`src/rtl/serial_add_sequencer.sv`:
```
// Sequencer and datapath for a 16-bit bit-serial adder: it loads the operands, runs 16 shift
// cycles and registers the sum and carry. Define SERIAL_ADD_SUB_EN to enable subtract via `sub`.
module serial_add_sequencer (
  input  logic        clk,
  input  logic        reset,
  input  logic        start,
  input  logic [15:0] a,
  input  logic [15:0] b,
  input  logic        sub,
  output logic        busy,
  output logic        done,
  output logic [15:0] sum,
  output logic        cout
);

  typedef enum logic [1:0] {StIdle, StShift, StDone} state_e;

  state_e      state_q;
  logic [3:0]  count_q;
  logic [15:0] op_a_q;
  logic [15:0] op_b_q;
  logic [15:0] sum_sr_q;
  logic        carry_q;

  logic        fa_sum;
  logic        fa_carry;
  logic [15:0] load_b;
  logic        load_cin;

  assign fa_sum   = op_a_q[0] ^ op_b_q[0] ^ carry_q;
  assign fa_carry = (op_a_q[0] & op_b_q[0]) | (op_a_q[0] & carry_q) | (op_b_q[0] & carry_q);

`ifdef SERIAL_ADD_SUB_EN
  // Two's-complement subtract: a + ~b + 1.
  assign load_b   = sub ? ~b : b;
  assign load_cin = sub;
`else
  logic unused_sub;
  assign unused_sub = sub;
  assign load_b     = b;
  assign load_cin   = 1'b0;
`endif

  always_ff @(posedge clk) begin
    if (reset) begin
      state_q  <= StIdle;
      count_q  <= 4'd0;
      op_a_q   <= 16'h0000;
      op_b_q   <= 16'h0000;
      sum_sr_q <= 16'h0000;
      carry_q  <= 1'b0;
      sum      <= 16'h0000;
      cout     <= 1'b0;
      busy     <= 1'b0;
      done     <= 1'b0;
    end else begin
      done <= 1'b0;
      case (state_q)
        StIdle, StDone: begin
          if (start) begin
            op_a_q  <= a;
            op_b_q  <= load_b;
            carry_q <= load_cin;
            count_q <= 4'd0;
            busy    <= 1'b1;
            state_q <= StShift;
          end else begin
            state_q <= StIdle;
          end
        end
        StShift: begin
          sum_sr_q <= {fa_sum, sum_sr_q[15:1]};
          carry_q  <= fa_carry;
          op_a_q   <= {1'b0, op_a_q[15:1]};
          op_b_q   <= {1'b0, op_b_q[15:1]};
          count_q  <= count_q + 4'd1;
          // Sixteenth shift: the assembled word is published directly, bypassing sum_sr_q.
          if (count_q == 4'd15) begin
            sum     <= {fa_sum, sum_sr_q[15:1]};
            cout    <= fa_carry;
            busy    <= 1'b0;
            done    <= 1'b1;
            state_q <= StDone;
          end
        end
        default: state_q <= StIdle;
      endcase
    end
  end

endmodule

```
`config.mk`:
```
export PLATFORM = asap7
export DESIGN_NAME = serial_add_sequencer
export DESIGN_NICKNAME = d
export VERILOG_FILES = /design/src/rtl/serial_add_sequencer.sv
export SDC_FILE = /design/constraint.sdc
export NUM_CORES = 1
export LEC_CHECK = 0
export BUFFER_PORTS_ARGS = -buffer_cell BUFx4_ASAP7_75t_R
export CAP_MARGIN = 0
export CORE_ASPECT_RATIO = 1.5
export CORE_MARGIN = 2
export CORE_UTILIZATION = 58
export CORNER = TC
export CTS_CLUSTER_DIAMETER = 5
export DETAILED_ROUTE_END_ITERATION = 6
export GPL_TIMING_DRIVEN = 0
export PLACE_DENSITY = 0.83
export SYNTH_ARGS = -nofsm -noshare
export SYNTH_HDL_FRONTEND = slang
export SYNTH_SLANG_ARGS = --single-unit
```
`constraint.sdc`:
```
# times in ps, capacitances in fF
create_clock -name clk -period 260 [get_ports clk]
set_input_delay 26 -clock clk [delete_from_list [all_inputs] [get_ports clk]]
set_output_delay 26 -clock clk [all_outputs]
set_load 1 [all_outputs]
```
`asap7_excerpts/config.mk`:
```
# Some lines of asap7/config.mk
# The design's config.mk overrides what is set with ?=.
export DONT_USE_CELLS          = *x1p*_ASAP7* *xp*_ASAP7*
export DONT_USE_CELLS          += SDF* ICG*
export PLACE_DENSITY ?= 0.60
export MIN_ROUTING_LAYER       ?= M2
export MIN_CLK_ROUTING_LAYER   ?= M4
export MAX_ROUTING_LAYER       ?= M7
```
`asap7_excerpts/tech.lef`:
```
# Some lines of asap7/lef/asap7_tech_1x_201209.lef
LAYER M1
  TYPE ROUTING ;
  DIRECTION VERTICAL ;
  PITCH 0.036 ;
  WIDTH 0.018 ;
END M1
LAYER M2
  TYPE ROUTING ;
  DIRECTION HORIZONTAL ;
  WIDTH 0.018 ;
  PITCH 0.045 0.036 ;
END M2
LAYER M3
  TYPE ROUTING ;
  DIRECTION VERTICAL ;
  PITCH 0.036 ;
  WIDTH 0.018 ;
END M3
LAYER M4
  TYPE ROUTING ;
  DIRECTION HORIZONTAL ;
  PITCH 0.048 ;
  WIDTH 0.024 ;
END M4
LAYER M5
  TYPE ROUTING ;
  DIRECTION VERTICAL ;
  PITCH 0.048 ;
  WIDTH 0.024 ;
END M5
LAYER M6
  TYPE ROUTING ;
  DIRECTION HORIZONTAL ;
  PITCH 0.064 ;
  WIDTH 0.032 ;
END M6
LAYER M7
  TYPE ROUTING ;
  DIRECTION VERTICAL ;
  PITCH 0.064 ;
  WIDTH 0.032 ;
  TYPE ROUTING ;
  DIRECTION VERTICAL ;
END M7
# Some lines of asap7/lef/asap7sc7p5t_28_R_1x_220121a.lef
SITE asap7sc7p5t
  CLASS CORE ;
  SIZE 0.054 BY 0.270 ;
END asap7sc7p5t
```
`asap7_excerpts/setRC.tcl`:
```
# Some lines of asap7/setRC.tcl
# kohm/um and fF/um, for estimates until the routed wires are extracted.
set_layer_rc -layer M2 -resistance 4.62311E-02 -capacitance 1.84542E-01
set_layer_rc -layer M3 -resistance 3.63251E-02 -capacitance 1.53955E-01
set_layer_rc -layer M4 -resistance 2.03083E-02 -capacitance 1.89434E-01
set_layer_rc -layer M5 -resistance 1.93005E-02 -capacitance 1.71593E-01
set_layer_rc -layer M6 -resistance 1.18619E-02 -capacitance 1.76146E-01
set_layer_rc -layer M7 -resistance 1.25311E-02 -capacitance 1.47030E-01
set_wire_rc -signal -resistance 3.23151E-02 -capacitance 1.73323E-01
set_wire_rc -clock -resistance 5.13971E-02 -capacitance 1.44549E-01
```
`asap7_excerpts/cells.lib`:
```
/* Parts of the Liberty data used for synthesis and timing (excerpt, values as in the source).
   Cells: for some kinds of gate, the type with the most instances after synthesis (run 1). Some
   cells of the worst setup path after layout (run 1) are included. Delay tables are given for some
   arcs of that path. All files have the units and conditions of the first. Everything else is left
   out. */
/* asap7/lib/NLDM/asap7sc7p5t_INVBUF_RVT_TT_nldm_220122.lib.gz */
library (asap7sc7p5t_INVBUF_RVT_TT_nldm_211120) {
  delay_model : table_lookup;
  capacitive_load_unit (1,ff);
  leakage_power_unit : "1pW";
  time_unit : "1ps";
  voltage_unit : "1V";
  input_threshold_pct_fall : 50;
  input_threshold_pct_rise : 50;
  nom_temperature : 25;
  nom_voltage : 0.7;
  output_threshold_pct_fall : 50;
  output_threshold_pct_rise : 50;
  slew_lower_threshold_pct_fall : 10;
  slew_lower_threshold_pct_rise : 10;
  slew_upper_threshold_pct_fall : 90;
  slew_upper_threshold_pct_rise : 90;
  operating_conditions (PVT_0P7V_25C) {
    process : 1;
    temperature : 25;
    voltage : 0.7;
  }
  lu_table_template (delay_template_7x7_x1) {
    variable_1 : input_net_transition;
    variable_2 : total_output_net_capacitance;
  }
  cell (BUFx2_ASAP7_75t_R) {
    area : 0.0729;
    leakage_power () {
      value : 136.426;
    }
    pin (Y) {
      direction : output;
      function : "A";
      timing () {
        related_pin : "A";
        timing_sense : positive_unate;
        timing_type : combinational;
        cell_rise (delay_template_7x7_x1) {
          index_1 ("5, 10, 20, 40, 80, 160, 320");
          index_2 ("1.44, 2.88, 5.76, 11.52, 23.04, 46.08, 92.16");
          values ( \
            "17.1391, 20.4947, 26.5415, 38.1179, 60.9729, 106.576, 197.685", \
            "18.9382, 22.2233, 28.3809, 39.8884, 62.7182, 108.327, 199.436", \
            "22.2077, 25.515, 31.5351, 43.0399, 65.9169, 111.526, 202.637", \
            "27.6291, 31.04, 37.1229, 48.6769, 71.4952, 117.088, 208.215", \
            "34.9755, 38.488, 44.615, 56.2311, 79.1033, 124.755, 215.846", \
            "44.65, 48.4698, 54.6971, 66.3408, 89.2373, 135.164, 226.117", \
            "56.8816, 61.3067, 67.9985, 79.7046, 102.412, 148.057, 239.265" \
          );
        }
      }
    }
    pin (A) {
      direction : input;
      capacitance : 0.534279;
    }
  }
  cell (INVx1_ASAP7_75t_R) {
    area : 0.04374;
    leakage_power () {
      value : 51.1588;
    }
    pin (Y) {
      direction : output;
      function : "!A";
    }
    pin (A) {
      direction : input;
      capacitance : 0.619928;
    }
  }
}
/* asap7/lib/NLDM/asap7sc7p5t_OA_RVT_TT_nldm_211120.lib.gz */
library (asap7sc7p5t_OA_RVT_TT_nldm_211120) {
  cell (OA21x2_ASAP7_75t_R) {
    area : 0.10206;
    leakage_power () {
      value : 177.822;
    }
    pin (Y) {
      direction : output;
      function : "(A1 * B) + (A2 * B)";
    }
    pin (A1) {
      direction : input;
      capacitance : 0.554684;
    }
    pin (A2) {
      direction : input;
      capacitance : 0.584891;
    }
    pin (B) {
      direction : input;
      capacitance : 0.572654;
    }
  }
}
/* asap7/lib/NLDM/asap7sc7p5t_SEQ_RVT_TT_nldm_220123.lib */
library (asap7sc7p5t_SEQ_RVT_TT_nldm_220123) {
  cell (DFFHQNx1_ASAP7_75t_R) {
    area : 0.2916;
    leakage_power () {
      value : 229.737;
    }
    pin (QN) {
      direction : output;
      function : "IQN";
    }
    pin (CLK) {
      direction : input;
      capacitance : 0.474736;
    }
    pin (D) {
      direction : input;
      capacitance : 0.558822;
    }
    ff (IQN,IQNN) {
      clocked_on : "CLK";
      next_state : "!D";
    }
  }
}
/* asap7/lib/NLDM/asap7sc7p5t_SIMPLE_RVT_TT_nldm_211120.lib.gz */
library (asap7sc7p5t_SIMPLE_RVT_TT_nldm_211120) {
  lu_table_template (delay_template_7x7_x1) {
    variable_1 : input_net_transition;
    variable_2 : total_output_net_capacitance;
  }
  cell (NAND2x1_ASAP7_75t_R) {
    area : 0.08748;
    pin (Y) {
      direction : output;
      function : "(!A) + (!B)";
      timing () {
        related_pin : "A";
        timing_sense : negative_unate;
        timing_type : combinational;
        cell_rise (delay_template_7x7_x1) {
          index_1 ("5, 10, 20, 40, 80, 160, 320");
          index_2 ("0.72, 1.44, 2.88, 5.76, 11.52, 23.04, 46.08");
          values ( \
            "10.3771, 13.3413, 19.1228, 30.5845, 53.379, 98.8811, 189.833", \
            "12.0925, 15.154, 20.9162, 32.3863, 55.2153, 100.62, 191.583", \
            "15.7507, 18.7545, 24.5881, 36.0576, 58.8838, 104.254, 195.214", \
            "21.3315, 25.3203, 32.1452, 43.7216, 66.2966, 111.945, 202.613", \
            "29.1912, 34.8475, 43.9521, 58.3469, 81.6269, 126.7, 217.199", \
            "40.4332, 48.1528, 60.5689, 80.4883, 110.823, 157.212, 247.532", \
            "57.4361, 67.6185, 84.5849, 111.54, 153.242, 214.379, 309.309" \
          );
        }
      }
    }
    pin (A) {
      direction : input;
      capacitance : 0.990183;
    }
    pin (B) {
      direction : input;
      capacitance : 0.990331;
    }
  }
}
```
# ---- After elaboration in Yosys (flattened, before gate mapping)
# Cells that the tools add are included.
# Widths: inputs -> output; s select.
dict set report classes {
  addsub 1
  eq_ne 5
  n_mux 15
  bitwise_logic 8
  n_reduce_logical 7
}
# operator count
set op_table {}
lappend op_table {{$pmux 16 s2} 2}
lappend op_table {{$mux 16} 2}
lappend op_table {{$pmux 4 s2} 1}
lappend op_table {{$mux 1} 5}
lappend op_table {{$add 4x1->4 const B} 1}
lappend op_table {{$eq 4x4->1 const B} 1}
lappend op_table {{$mux 4} 1}
lappend op_table {{$ne 2x2->1 const B} 2}
lappend op_table {{$pmux 1 s2} 2}
lappend op_table {{$pmux 2 s2} 1}
lappend op_table {{$reduce_and 2->1} 2}
lappend op_table {{$reduce_or 2->1} 2}
lappend op_table {{$and 1x1->1} 3}
lappend op_table {{$reduce_and 3->1} 1}
lappend op_table {{$eq 2x1->1 const B} 1}
lappend op_table {{$eq 2x2->1 const B} 1}
lappend op_table {{$logic_not 2->1} 1}
lappend op_table {{$mux 2} 1}
lappend op_table {{$or 1x1->1} 2}
lappend op_table {{$reduce_bool 2->1} 1}
lappend op_table {{$xor 1x1->1} 2}
lappend op_table {{$not 1->1} 1}
dict set report word_totals {
  ff_bits 74
  inputBits 36
  elab_cells 46
}

# ---- Depth between registers and ports, before layout
# Gate-level depths: netlist (run 1).
dict set report depth {
  depth_word 4
  depth_mapped 5
}

# ---- Worst setup path before layout (run 1)
# OpenSTA, ideal clock, no wires.
dict set report synth_timing {
  path_kind {register to register}
  startpoint {reg count_q[0]}
  endpoint {reg sum[0]}
  setup_ps 21.7
  t_arrival_ps 188.3
  slack_ps 50.1
  path_stages_with_launch 5
  n_path_buf 1
  synth_period_minus_slack_ps 209.9
  cell_sequence {DFFHQNx1 OR4x1 OR3x2 BUFx6f AOI211x1}
}
dict set report synth_via {
  elab_chain_len 2
}
# item line_no
set synth_rtl {}
lappend synth_rtl {{start: declaration} 19} ;# logic [3:0] count_q;
lappend synth_rtl {{start signal: assignment} 76} ;# count_q <= count_q + 4'd1;
lappend synth_rtl {{$eq 4x4->1} 78} ;# if (count_q == 4'd15) begin
lappend synth_rtl {{$reduce_and 2->1 (no line)} n/a}
lappend synth_rtl {{end signal: assignment} 79} ;# sum <= {fa_sum, sum_sr_q[15:1]};
lappend synth_rtl {{end: declaration} 12} ;# output logic [15:0] sum,
# No other way between the ends.
# A chain may end at the register's enable or synchronous reset.

# ---- Final worst setup path (run 1)
dict set report layout_timing {
  startpoint {reg state_q[0]}
  endpoint {reg carry_q}
}
dict set report layout_via {
  elab_chain_len 4
  elab_cells_between_ends 8
  cone_classes {3 x eq/ne; 1 x mux; 4 x reduce/logical}
}
# item line_no
set layout_rtl {}
lappend layout_rtl {{start: declaration} 18} ;# state_e state_q;
lappend layout_rtl {{start signal: assignment} 46} ;# state_q <= StIdle;
lappend layout_rtl {{start signal: assignment} 66} ;# state_q <= StShift;
lappend layout_rtl {{start signal: assignment} 68} ;# state_q <= StIdle;
lappend layout_rtl {{$eq 2x2->1 / $logic_not 2->1 (equally long branches)} 58} ;# case (state_q)
lappend layout_rtl {{$reduce_or 2->1} 58}
lappend layout_rtl {{$ne 2x2->1 (no line) / $reduce_bool 2->1 (equally long branches)} n/a}
lappend layout_rtl {{$reduce_and 2->1 (no line)} n/a}
lappend layout_rtl {{end signal: assignment} 63} ;# carry_q <= load_cin;
lappend layout_rtl {{end signal: assignment} 73} ;# carry_q <= fa_carry;
lappend layout_rtl {{end: declaration} 23} ;# logic carry_q;
# Several ways; a longest one is shown, not always the timed one.

# ---- The excerpt's cells in the synthesized netlist (run 1)
# lib_cell count area_um2
set synth_cell_usage {}
lappend synth_cell_usage {DFFHQNx1 73 21.287}
lappend synth_cell_usage {INVx1 57 2.493}
lappend synth_cell_usage {OA21x2 36 3.674}
lappend synth_cell_usage {BUFx2 35 2.552}
lappend synth_cell_usage {NAND2x1 2 0.175}
lappend synth_cell_usage {{other types (17)} 160 19.843}
lappend synth_cell_usage {total 363 50.024}

# ---- Cell delays on the worst setup path of the routed design (run 1)
# With extracted wires. A load is pins plus wire; the timer also models wire resistance, so a delay can differ from the table's value at that load.
dict set report layout_path_start {
  path_kind {register to register}
  launch_clock_arrival_ps 63.2
}
# lib_cell pins edge_in_out wire_delay_in_ps in_slew_ps fanout load_cap_fF arc_delay_ps out_arrival_ps
set layout_arcs {}
lappend layout_arcs {DFFHQNx1 CLK->QN rise->fall 0.0 23.1 6 4.67 72.4 135.5}
lappend layout_arcs {NAND2x1 A->Y fall->rise 0.4 48.8 10 6.18 48.1 184.0}
lappend layout_arcs {BUFx2 A->Y rise->rise 1.5 67.2 10 6.62 43.6 229.1}
lappend layout_arcs {OA211x2 B->Y rise->rise 0.5 34.9 1 0.82 32.3 262.0}
lappend layout_arcs {OA21x2 A2->Y rise->rise 0.1 11.8 1 0.74 20.7 282.8}
dict set report layout_path_end {
  t_arrival_ps 282.9
  required_time_ps 311.5
  slack_ps 28.7
}

==> flow_metrics.env, run 1 <==
export IMPL_placementRows=41
export IMPL_vias=3820
export IMPL_cellPowerDensity_nw_per_um2=11600
export IMPL_async_flop_share_pct=0
export IMPL_viasPerCell=7.40
export IMPL_grt_pass1_vias=3643
export IMPL_switching_share_pct=25.8
export IMPL_routedWlPerCell_um=2.03
export IMPL_dp_cells=497
export IMPL_required_ps=312
export IMPL_max_slew_margin_pct=77.3
export IMPL_seq_area_um2=21.3
export IMPL_die_y_um=15.4
export IMPL_min_period_ps=231
export IMPL_cp_end_kind="register"
export IMPL_grt_remaining_overflow=0
export IMPL_start_util_pct=60.2
export IMPL_hold_viol=0
export IMPL_clock_skew_ps=3.68
export IMPL_synth_most_common_cell="DFFHQNx1"
export IMPL_core_um2=83.1
export IMPL_layout_drive_gt1_share_pct=43.5
export IMPL_ios=55
export IMPL_pwr_share_clk_pct=32.3
export IMPL_cts_max_path_buffers=2
export IMPL_synth_cells=363
export IMPL_maxCapViolations=0
export IMPL_hold_start="b[15]"
export IMPL_yosysSeqAreaShare_pct=42.6
export IMPL_ant_nets=0
export IMPL_cp_slowest_cell="DFFHQNx1"
export IMPL_drtIter0Drc=133
export IMPL_fin_ws_ps=28.7
export IMPL_fillers=425
export IMPL_p_seq_share_pct=52.7
export IMPL_preCtsSetupSlack_ps=32.4
export IMPL_timing_final_crit_share_pct=89.0
export IMPL_reg2reg_depth=4
export IMPL_synth_cell_types=22
export IMPL_grt_total_usage_pct=7.18
export IMPL_cts_sinks=73
export IMPL_cts_max_level=3
export IMPL_path_delay_family="flip-flops"
export IMPL_status="completed"
export IMPL_netlist_area_um2=50.0
export IMPL_firstDrtPassIters=2
export IMPL_wl_um=1050
export IMPL_cts_buffers=9
export IMPL_holdWs_ps=7.08
export IMPL_port_buffers=52
export IMPL_cts_root_buf="BUFx4"
export IMPL_die_w_um=11.6
export IMPL_worst_pin_slew_ps=72.5
export IMPL_maxSlewViolCount=0
export IMPL_synth_largest_area_cell="DFFHQNx1"
export IMPL_hold_depth=3
export IMPL_grt_first_pass_wirelength_um=1700
export IMPL_cts_tree="done"
export IMPL_clk_latency_ps=63
export IMPL_cpPeakStageDelay_ps=72
export IMPL_place_congestion=0.556
export IMPL_p_switching_mw=0.178
export IMPL_rr_startpoint="state_q[0]"
export IMPL_multi_input_area_um2=22.9
export IMPL_rsz0062_at_grt="no"
export IMPL_crit_buf_inv=1
export IMPL_synth_ff_type="DFFHQNx1"
export IMPL_ir_drop_uv=3940
export IMPL_cts_clk_slew_worst_paths_ps=23
export IMPL_ys_warnings_count=1
export IMPL_hp_class="primary input to register"
export IMPL_dp_hpwl_um=770
export IMPL_crit_fanout=10
export IMPL_antenna_cells=0
export IMPL_fin_cells=516
export IMPL_syn2layout_area_growth_pct=19.2
export IMPL_crit_arrival_ps=283
export IMPL_finalSetupViolCount=0
export IMPL_startpoint_type="register"
export IMPL_yosys_top_cells_count="DFFHQNx1 (73), INVx1 (57), OA21x2 (36), BUFx2 (35), OA211x2 (35)"
export IMPL_min_to="op_b_q[15]"
export IMPL_ys_ff_latch=73
export IMPL_pwr_share_comb_pct=15.0
export IMPL_synth_top_area_share_pct=42.6
export IMPL_p_leak_nw=53.7
export IMPL_synth_fp_nets=400
export IMPL_critPathKind="register to register"
export IMPL_post_route_drc_count=0
export IMPL_r2r_slack_ps=29
export IMPL_internal_power_mw=0.512
export IMPL_final_nets=466
export IMPL_tns_ps=0
export IMPL_max_freq_ghz=4.32
export IMPL_grt_max_degree=13
export IMPL_timing_rr_end="carry_q"
export IMPL_crit_chain="NAND2x1 -> BUFx2 -> OA211x2 -> OA21x2"
export IMPL_dieArea_um2=178
export IMPL_synth_area_top_cells="DFFHQNx1 (43%), AOI211x1 (11%), OA211x2 (8.2%)"
export IMPL_syn_area_per_cell_um2=0.138
## per-stage QoR
stage	utilization, %	instance area (um2)	total power, mW
CTS	71.8	59.6	0.690
finish	71.8	59.6	0.690
global route	71.8	59.6	0.706
global placement	69.5	57.7	0.478
detailed placement	69.5	57.7	0.480
floorplan	-	50.0	0.454
## registers in the layout, indices dropped and copies added, names as in the netlist
name and cells:
op_b_q 16, state_q 2, carry_q 1, sum 16, sum_sr_q 15, done 1, count_q 4, busy 1
op_a_q 16, cout 1
## cell families after synthesis
logic type | after synthesis | share of synthesized area, %
compound gates | 137 | 35.1
simple gates | 52 | 10.4
buf+inv | 100 | 11.6
flops | 73 | 42.6
fa+ha+maj | 1 | 0.408
## worst max-delay path by stage
stage                from          end  slack (ps)  cells after the start
2_1_floorplan  count_q[0]       sum[0]          50                      4
3_3_place_gp   state_q[0]   op_a_q[15]          33                      4
3_5_place_dp   state_q[0]   op_b_q[15]          32                      4
4_1_cts        state_q[0]  sum_sr_q[8]          31                      5
5_1_grt        state_q[0]  sum_sr_q[8]          19                      5
6_report       state_q[0]      carry_q          29                      4
## power groups by stage
stage	Combinational, mW	Clock, mW	Sequential [mW]
after floorplan	0.0776	0	0.377
after CTS	0.103	0.223	0.364
after global routing	0.108	0.232	0.365
after global placement	0.101	0	0.378
final	0.103	0.223	0.364
after detailed placement	0.102	0	0.378
## tightest hold or removal path, delay by kind of cell
family,cells,cell delay [ps]
AO/OA/AOI/OAI,1,22
buffers and inverters,1,22
AND/OR/NAND/NOR,1,16
## cell type report
| type | count | share of cell area (%) |
|---|---|---|
| plain buffers | 41 | 5.35 |
| clock buffers | 12 | 2.35 |
| clock inverters | 4 | 0.489 |
| inverters | 59 | 4.38 |
| multi-input cells | 190 | 38.5 |
| flip-flops and latches | 73 | 35.7 |
| well taps | 82 | 4.01 |
| repair buffers | 55 | 9.27 |
## routing by layer
| layer | share of wire (%) | track usage, % | wire length [um] |
|---|---|---|---|
| M5 | 4.9 | 3.03 | 51 |
| M4 | 8.7 | 2.56 | 91 |
| M2 | 34 | 14.2 | 355 |
| M3 | 52 | 15.2 | 548 |
| M7 | 0 | 0 | 0 |
| M6 | 0 | 0 | 0 |
## cell usage in the layout (no fill, tap or decap), types with 3 or more instances in the layout
| master | instances |
|---|---|
| BUFx2 | 39 |
| AND4x1 | 3 |
| BUFx3 | 4 |
| OA211x2 | 35 |
| INVx1 | 57 |
| AND3x1 | 21 |
| OA21x2 | 36 |
| AOI211x1 | 32 |
| DFFHQNx1 | 73 |
| AO32x1 | 32 |
| NOR2x1 | 5 |
| AND5x1 | 17 |
| INVx3 | 4 |
| BUFx4 | 61 |
## repair_timing
action	4_1_cts	5_1_grt
hold buffers	3	0
setup buffers	0	0
hold endpoints to repair	5	0
gates resized for setup	0	0
setup endpoints to repair	0	0
Note: power is estimated with default switching activity, not from simulation.
==> run 2, diff against run 1 <==
--- a/config.mk
+++ b/config.mk
@@ -5,6 +5,7 @@
 export SDC_FILE = /design/constraint.sdc
 export NUM_CORES = 1
 export LEC_CHECK = 0
+export ABC_AREA = 1
 export BUFFER_PORTS_ARGS = -buffer_cell BUFx4_ASAP7_75t_R
 export CAP_MARGIN = 0
 export CORE_ASPECT_RATIO = 1.5
==> run 2 against run 1 <==
Effect of this change:
- synthesized area shrank 0.55%
- sequential power down 1%
- clock skew rose by 0.051 ps
- maximum frequency down 4.9%
==> flow_metrics.env, run 2 <==
export IMPL_status="completed"
export IMPL_ys_ff_latch=73
export IMPL_die_w_um=11.6
export IMPL_startpoint_type="register"
export IMPL_cellPowerDensity_nw_per_um2=11200
export IMPL_post_route_cell_area_um2=61.2
export IMPL_min_period_ps=243
export IMPL_path_delay_family="simple AND/OR/NAND/NOR gates"
export IMPL_grt_remaining_overflow=0
export IMPL_dpl_cell_area_um2=57.4
export IMPL_place_congestion=0.522
export IMPL_fin_cells=563
export IMPL_dieArea_um2=177
export IMPL_synth_top_area_share_pct=42.8
export IMPL_hp_class="primary input to register"
export IMPL_synth_cell_types=20
export IMPL_viasPerCell=5.94
export IMPL_dp_cells=516
export IMPL_synth_area_top_cells="DFFHQNx1 (43%), AOI21x1 (12%), NAND2x1 (9.7%)"
export IMPL_cts_max_path_buffers=2
export IMPL_yosys_top_cells_count="INVx1 (77), DFFHQNx1 (73), NAND2x1 (55), AOI21x1 (50), OA21x2 (32)"
export IMPL_hold_depth=4
export IMPL_cts_root_buf="BUFx4"
export IMPL_hold_start="reset"
export IMPL_clk_latency_ps=62
export IMPL_routedWlPerCell_um=1.57
export IMPL_mostFrequentLayoutCell="INVx1"
export IMPL_firstDrtPassIters=4
export IMPL_dr_wl_m4_um=67
export IMPL_r2r_slack_ps=17
export IMPL_ios=55
export IMPL_hold_viol=0
export IMPL_final_cell_mix="INVx1 (77), DFFHQNx1 (73), BUFx4 (61)"
export IMPL_cpPeakStageDelay_ps=67
export IMPL_start_util_pct=59.9
export IMPL_max_slew_margin_pct=78.1
export IMPL_cts_tree="done"
export IMPL_tns_ps=0
export IMPL_cp_end_kind="register"
export IMPL_post_route_drc_count=0
export IMPL_timing_final_crit_share_pct=93.6
export IMPL_die_y_um=15.3
export IMPL_dr_wl_m3_um=461
export IMPL_cts_sinks=73
export IMPL_synth_cells=382
export IMPL_core_um2=83.1
export IMPL_min_to="count_q[3]"
export IMPL_cts_clk_slew_worst_paths_ps=21
export IMPL_grt_first_pass_wirelength_um=1480
export IMPL_finalSetupViolCount=0
export IMPL_synth_most_common_cell="INVx1"
export IMPL_syn2layout_area_growth_pct=23.1
export IMPL_synth_fp_nets=419
export IMPL_cp_slowest_cell="DFFHQNx1"
export IMPL_clock_skew_ps=3.73
export IMPL_ys_warnings_count=1
export IMPL_p_leak_nw=53.9
export IMPL_path_common_cell="NOR2x2"
export IMPL_grt_total_usage_pct=6.39
export IMPL_rsz0062_at_grt="no"
export IMPL_worst_pin_slew_ps=70.1
export IMPL_syn_area_per_cell_um2=0.130
export IMPL_max_freq_ghz=4.11
export IMPL_reg2reg_depth=6
export IMPL_antenna_cells=0
export IMPL_m2_length_um=312
export IMPL_yosysSeqAreaShare_pct=42.8
export IMPL_ir_drop_uv=3900
export IMPL_crit_arrival_ps=298
export IMPL_placementRows=41
export IMPL_layout_drive_gt1_share_pct=33.7
export IMPL_dp_hpwl_um=667
export IMPL_vias=3345
export IMPL_cts_buffers=9
export IMPL_holdWs_ps=3.24
export IMPL_grt_max_degree=11
export IMPL_maxCapViolations=0
export IMPL_ant_nets=0
export IMPL_crit_fanout=10
export IMPL_rr_startpoint="count_q[0]"
export IMPL_preCtsSetupSlack_ps=21.4
export IMPL_synth_largest_area_cell="DFFHQNx1"
export IMPL_crit_buf_inv=1
export IMPL_timing_rr_end="sum[11]"
export IMPL_drtIter0Drc=61
export IMPL_largestRegisters="op_a_q (16), op_b_q (16), sum (16)"
export IMPL_grt_pass1_vias=3302
export IMPL_wl_um=883
export IMPL_netlist_area_um2=49.7
export IMPL_synth_ff_type="DFFHQNx1"
export IMPL_cts_max_level=3
export IMPL_port_buffers=52
export IMPL_required_ps=315
export IMPL_async_flop_share_pct=0
export IMPL_maxSlewViolCount=0
export IMPL_fin_ws_ps=16.7
export IMPL_critPathKind="register to register"
export IMPL_crit_chain="NOR2x2 -> NAND2x2 -> NOR2x2 -> BUFx12f -> NAND2x1 -> AOI21x1"
export IMPL_final_nets=515
-- run 2: cell types whose count changed after synthesis, moves of 19 or more --
cell | previous run | this run
AOI211x1 | 32 | 1
INVx1 | 57 | 77
AOI22x1 | 0 | 31
AND3x1 | 21 | 2
OA211x2 | 35 | 0
AO32x1 | 32 | 0
NAND2x1 | 2 | 55
AOI21x1 | 0 | 50
-- run 2: routing by layer --
| metal | global-route usage [%] | share of wire, % | vias up |
|---|---|---|---|
| M1 | - | - | 1407 |
| M2 | 12.1 | 35 | 1781 |
| M3 | 13.8 | 52 | 125 |
| M4 | 2.23 | 7.6 | 32 |
| M5 | 3.08 | 4.6 | 0 |
| M6 | 0 | 0 | 0 |
| M7 | 0 | 0 | - |
-- run 2: metrics by stage --
| stage | power, mW | utilization [%] |
|---|---|---|
| global placement | 0.498 | 69.1 |
| finish | 0.687 | 73.7 |
| detailed placement | 0.499 | 69.1 |
| CTS | 0.688 | 73.6 |
| global route | 0.707 | 73.7 |
| floorplan | 0.472 | - |
-- run 2: power by group --
part	total (mW)	internal [mW]	switching, mW
Sequential	0.360	0.355	0.00585
Clock	0.193	0.0875	0.106
Combinational	0.134	0.0561	0.0774
-- run 2: what timing repair did --
action	CTS	global route
setup buffers	0	0
hold buffers	32	1
endpoints found under the hold margin	32	1
gates resized for setup	0	0
-- run 2: cell families after synthesis --
family                     share of synthesized area [%]
AOI/OAI and AO/OA                                   32.6
adders and majority gates                          0.410
buffers and inverters                               10.8
DFF                                                 42.8
and+or+nand+nor                                     13.4
-- run 2: worst max path at each step --
stage / cells after the start / end / from
final: 6 / sum[11] / count_q[0]
after global routing: 6 / sum[11] / count_q[0]
after CTS: 6 / sum[11] / count_q[0]
after detailed placement: 5 / cout / count_q[0]
after global placement: 5 / cout / count_q[0]
after floorplan: 5 / cout / count_q[0]
-- run 2: cell type report --
type	instances	area (um2)
Sequential cell	73	21.3
Fill cell	430	21.9
Tap cell	82	2.39
Buffer	24	2.01
Clock buffer	14	1.37
Timing Repair Buffer	85	7.71
Inverter	77	3.37
Multi-Input combinational cell	208	23.1
-- run 2: worst register-to-register path: cells and delay by family (launching register included) --
kind            cells  stage delay, ps
compound gates      1              11
buf+inv             1              35
flops               1              67
simple gates        4             124
==> run 3, diff against run 2 <==
--- a/config.mk
+++ b/config.mk
@@ -15,7 +15,7 @@
 export CTS_CLUSTER_DIAMETER = 5
 export DETAILED_ROUTE_END_ITERATION = 6
 export GPL_TIMING_DRIVEN = 0
-export PLACE_DENSITY = 0.83
+export PLACE_DENSITY_LB_ADDON = 0.08
 export SYNTH_ARGS = -nofsm -noshare
 export SYNTH_HDL_FRONTEND = slang
 export SYNTH_SLANG_ARGS = --single-unit
==> run 3 against run 2 <==
Effect of this change:
- sequential share of layout area fell by 0.19 points
- core utilization is 0.40 points higher
- setup slack better by 1.8 ps
- critical endpoint is now sum[13]
- largest power group unchanged
==> flow_metrics.env, run 3 (synthesis results as in run 2) <==
export IMPL_cts_clk_slew_worst_paths_ps=23
export IMPL_die_y_um=15.3
export IMPL_cts_tree="done"
export IMPL_final_nets=515
export IMPL_maxSlewViolCount=0
export IMPL_max_freq_ghz=4.14
export IMPL_post_cts_setup_buffers=0
export IMPL_startpoint_type="register"
export IMPL_hold_start="reset"
export IMPL_clock_skew_ps=4.39
export IMPL_grt_total_usage_pct=6.40
export IMPL_max_slew_margin_pct=78.0
export IMPL_grt_remaining_overflow=0
export IMPL_critPathKind="register to register"
export IMPL_core_um2=83.1
export IMPL_port_buffers=52
export IMPL_reg2reg_depth=6
export IMPL_r2r_slack_ps=18
export IMPL_post_route_drc_count=0
export IMPL_cts_sinks=73
export IMPL_cellPowerDensity_nw_per_um2=11700
export IMPL_ant_nets=0
export IMPL_grt_pass1_vias=3434
export IMPL_dp_cells=516
export IMPL_ir_drop_uv=3580
export IMPL_mostFrequentLayoutCell="INVx1"
export IMPL_placementRows=41
export IMPL_die_w_um=11.6
export IMPL_hold_viol=0
export IMPL_cp_end_kind="register"
export IMPL_timing_rr_end="sum[13]"
export IMPL_vias=3376
export IMPL_hp_class="primary input to register"
export IMPL_syn2layout_area_growth_pct=23.7
export IMPL_start_util_pct=59.9
export IMPL_grt_first_pass_wirelength_um=1490
export IMPL_path_common_cell="NOR2x2"
export IMPL_crit_chain="NOR2x2 -> NAND2x2 -> NOR2x2 -> BUFx12f -> NAND2x1 -> AOI21x1"
export IMPL_dp_hpwl_um=657
export IMPL_grt_max_degree=12
export IMPL_worst_pin_slew_ps=70.5
export IMPL_final_cell_mix="INVx1 (77), DFFHQNx1 (73), BUFx4 (61)"
export IMPL_path_delay_family="simple AND/OR/NAND/NOR gates"
export IMPL_hold_depth=4
export IMPL_min_to="count_q[3]"
export IMPL_crit_buf_inv=1
export IMPL_rsz0062_at_grt="no"
export IMPL_status="completed"
export IMPL_largestRegisters="op_a_q (16), op_b_q (16), sum (16)"
export IMPL_tns_ps=0
export IMPL_drtIter0Drc=56
export IMPL_viasPerCell=5.99
export IMPL_required_ps=315
export IMPL_routedWlPerCell_um=1.55
export IMPL_place_congestion=0.535
export IMPL_rr_startpoint="count_q[0]"
export IMPL_postLayoutCoreUtil_pct=74.1
export IMPL_min_period_ps=242
export IMPL_cts_max_level=3
export IMPL_ios=55
export IMPL_clk_latency_ps=62
export IMPL_finalSetupViolCount=0
export IMPL_preCtsSetupSlack_ps=22.8
export IMPL_p_leak_nw=54.4
export IMPL_layout_drive_gt1_share_pct=33.8
export IMPL_cts_max_path_buffers=2
export IMPL_cpPeakStageDelay_ps=67
export IMPL_cts_root_buf="BUFx4"
export IMPL_maxCapViolations=0
export IMPL_antenna_cells=0
export IMPL_fin_cells=564
export IMPL_firstDrtPassIters=2
export IMPL_cp_slowest_cell="DFFHQNx1"
export IMPL_cts_buffers=9
export IMPL_fin_ws_ps=18.5
export IMPL_crit_arrival_ps=297
export IMPL_crit_fanout=10
export IMPL_timing_final_crit_share_pct=92.9
export IMPL_dieArea_um2=177
export IMPL_wl_um=876
-- run 3: per-stage QoR --
stage	power, mW	area [um2]	hold WS, ps
floorplan	0.472	49.7	34.1
global placement	0.498	57.4	53.6
detailed placement	0.499	57.4	54.7
CTS	0.720	61.6	2.52
global route	0.738	61.6	3.97
finish	0.718	61.6	4.08
-- run 3: where the power goes --
part | switching [mW] | internal, mW
sequential | 0.00592 | 0.354
combinational | 0.0771 | 0.0561
clock | 0.111 | 0.113
-- run 3: worst max path at each step --
stage | cells past startpoint | end | startpoint | slack [ps]
2_1_floorplan | 5 | cout | count_q[0] | 41
3_3_place_gp | 5 | cout | count_q[0] | 24
3_5_place_dp | 5 | cout | count_q[0] | 23
4_1_cts | 6 | sum[13] | count_q[0] | 19
5_1_grt | 6 | sum[13] | count_q[0] | 6
6_report | 6 | sum[13] | count_q[0] | 18
-- run 3: per-layer routing --
layer / track usage (%) / wire, um / up-vias / share of wire [%]
M1: - / - / 1408 / -
M2: 11.6 / 307 / 1791 / 35
M3: 13.6 / 439 / 140 / 50
M4: 2.72 / 80 / 37 / 9.1
M5: 3.33 / 49 / 0 / 5.6
M6: 0 / 0 / 0 / 0
M7: 0 / 0 / - / 0
-- run 3: final cells by class --
class / count / area, um2
multi-input cells: 208 / 23.1
fillers: 430 / 21.5
flip-flops and latches: 73 / 21.3
repair buffers: 85 / 7.71
inverters: 77 / 3.37
well taps: 82 / 2.39
plain buffers: 24 / 2.01
clock buffers: 14 / 1.63
clock inverters: 1 / 0.0729
-- run 3: worst reg2reg max path: stages (launching register included) --
cell and delay [ps]:
DFFHQNx1 67, NOR2x2 26, NAND2x2 39, NOR2x2 42, BUFx12f 34, NAND2x1 16, AOI21x1 11
-- run 3: timing repair --
item,4_1_cts,5_1_grt
hold buffers,33,0
hold endpoints to repair,33,0
resized for setup,0,0
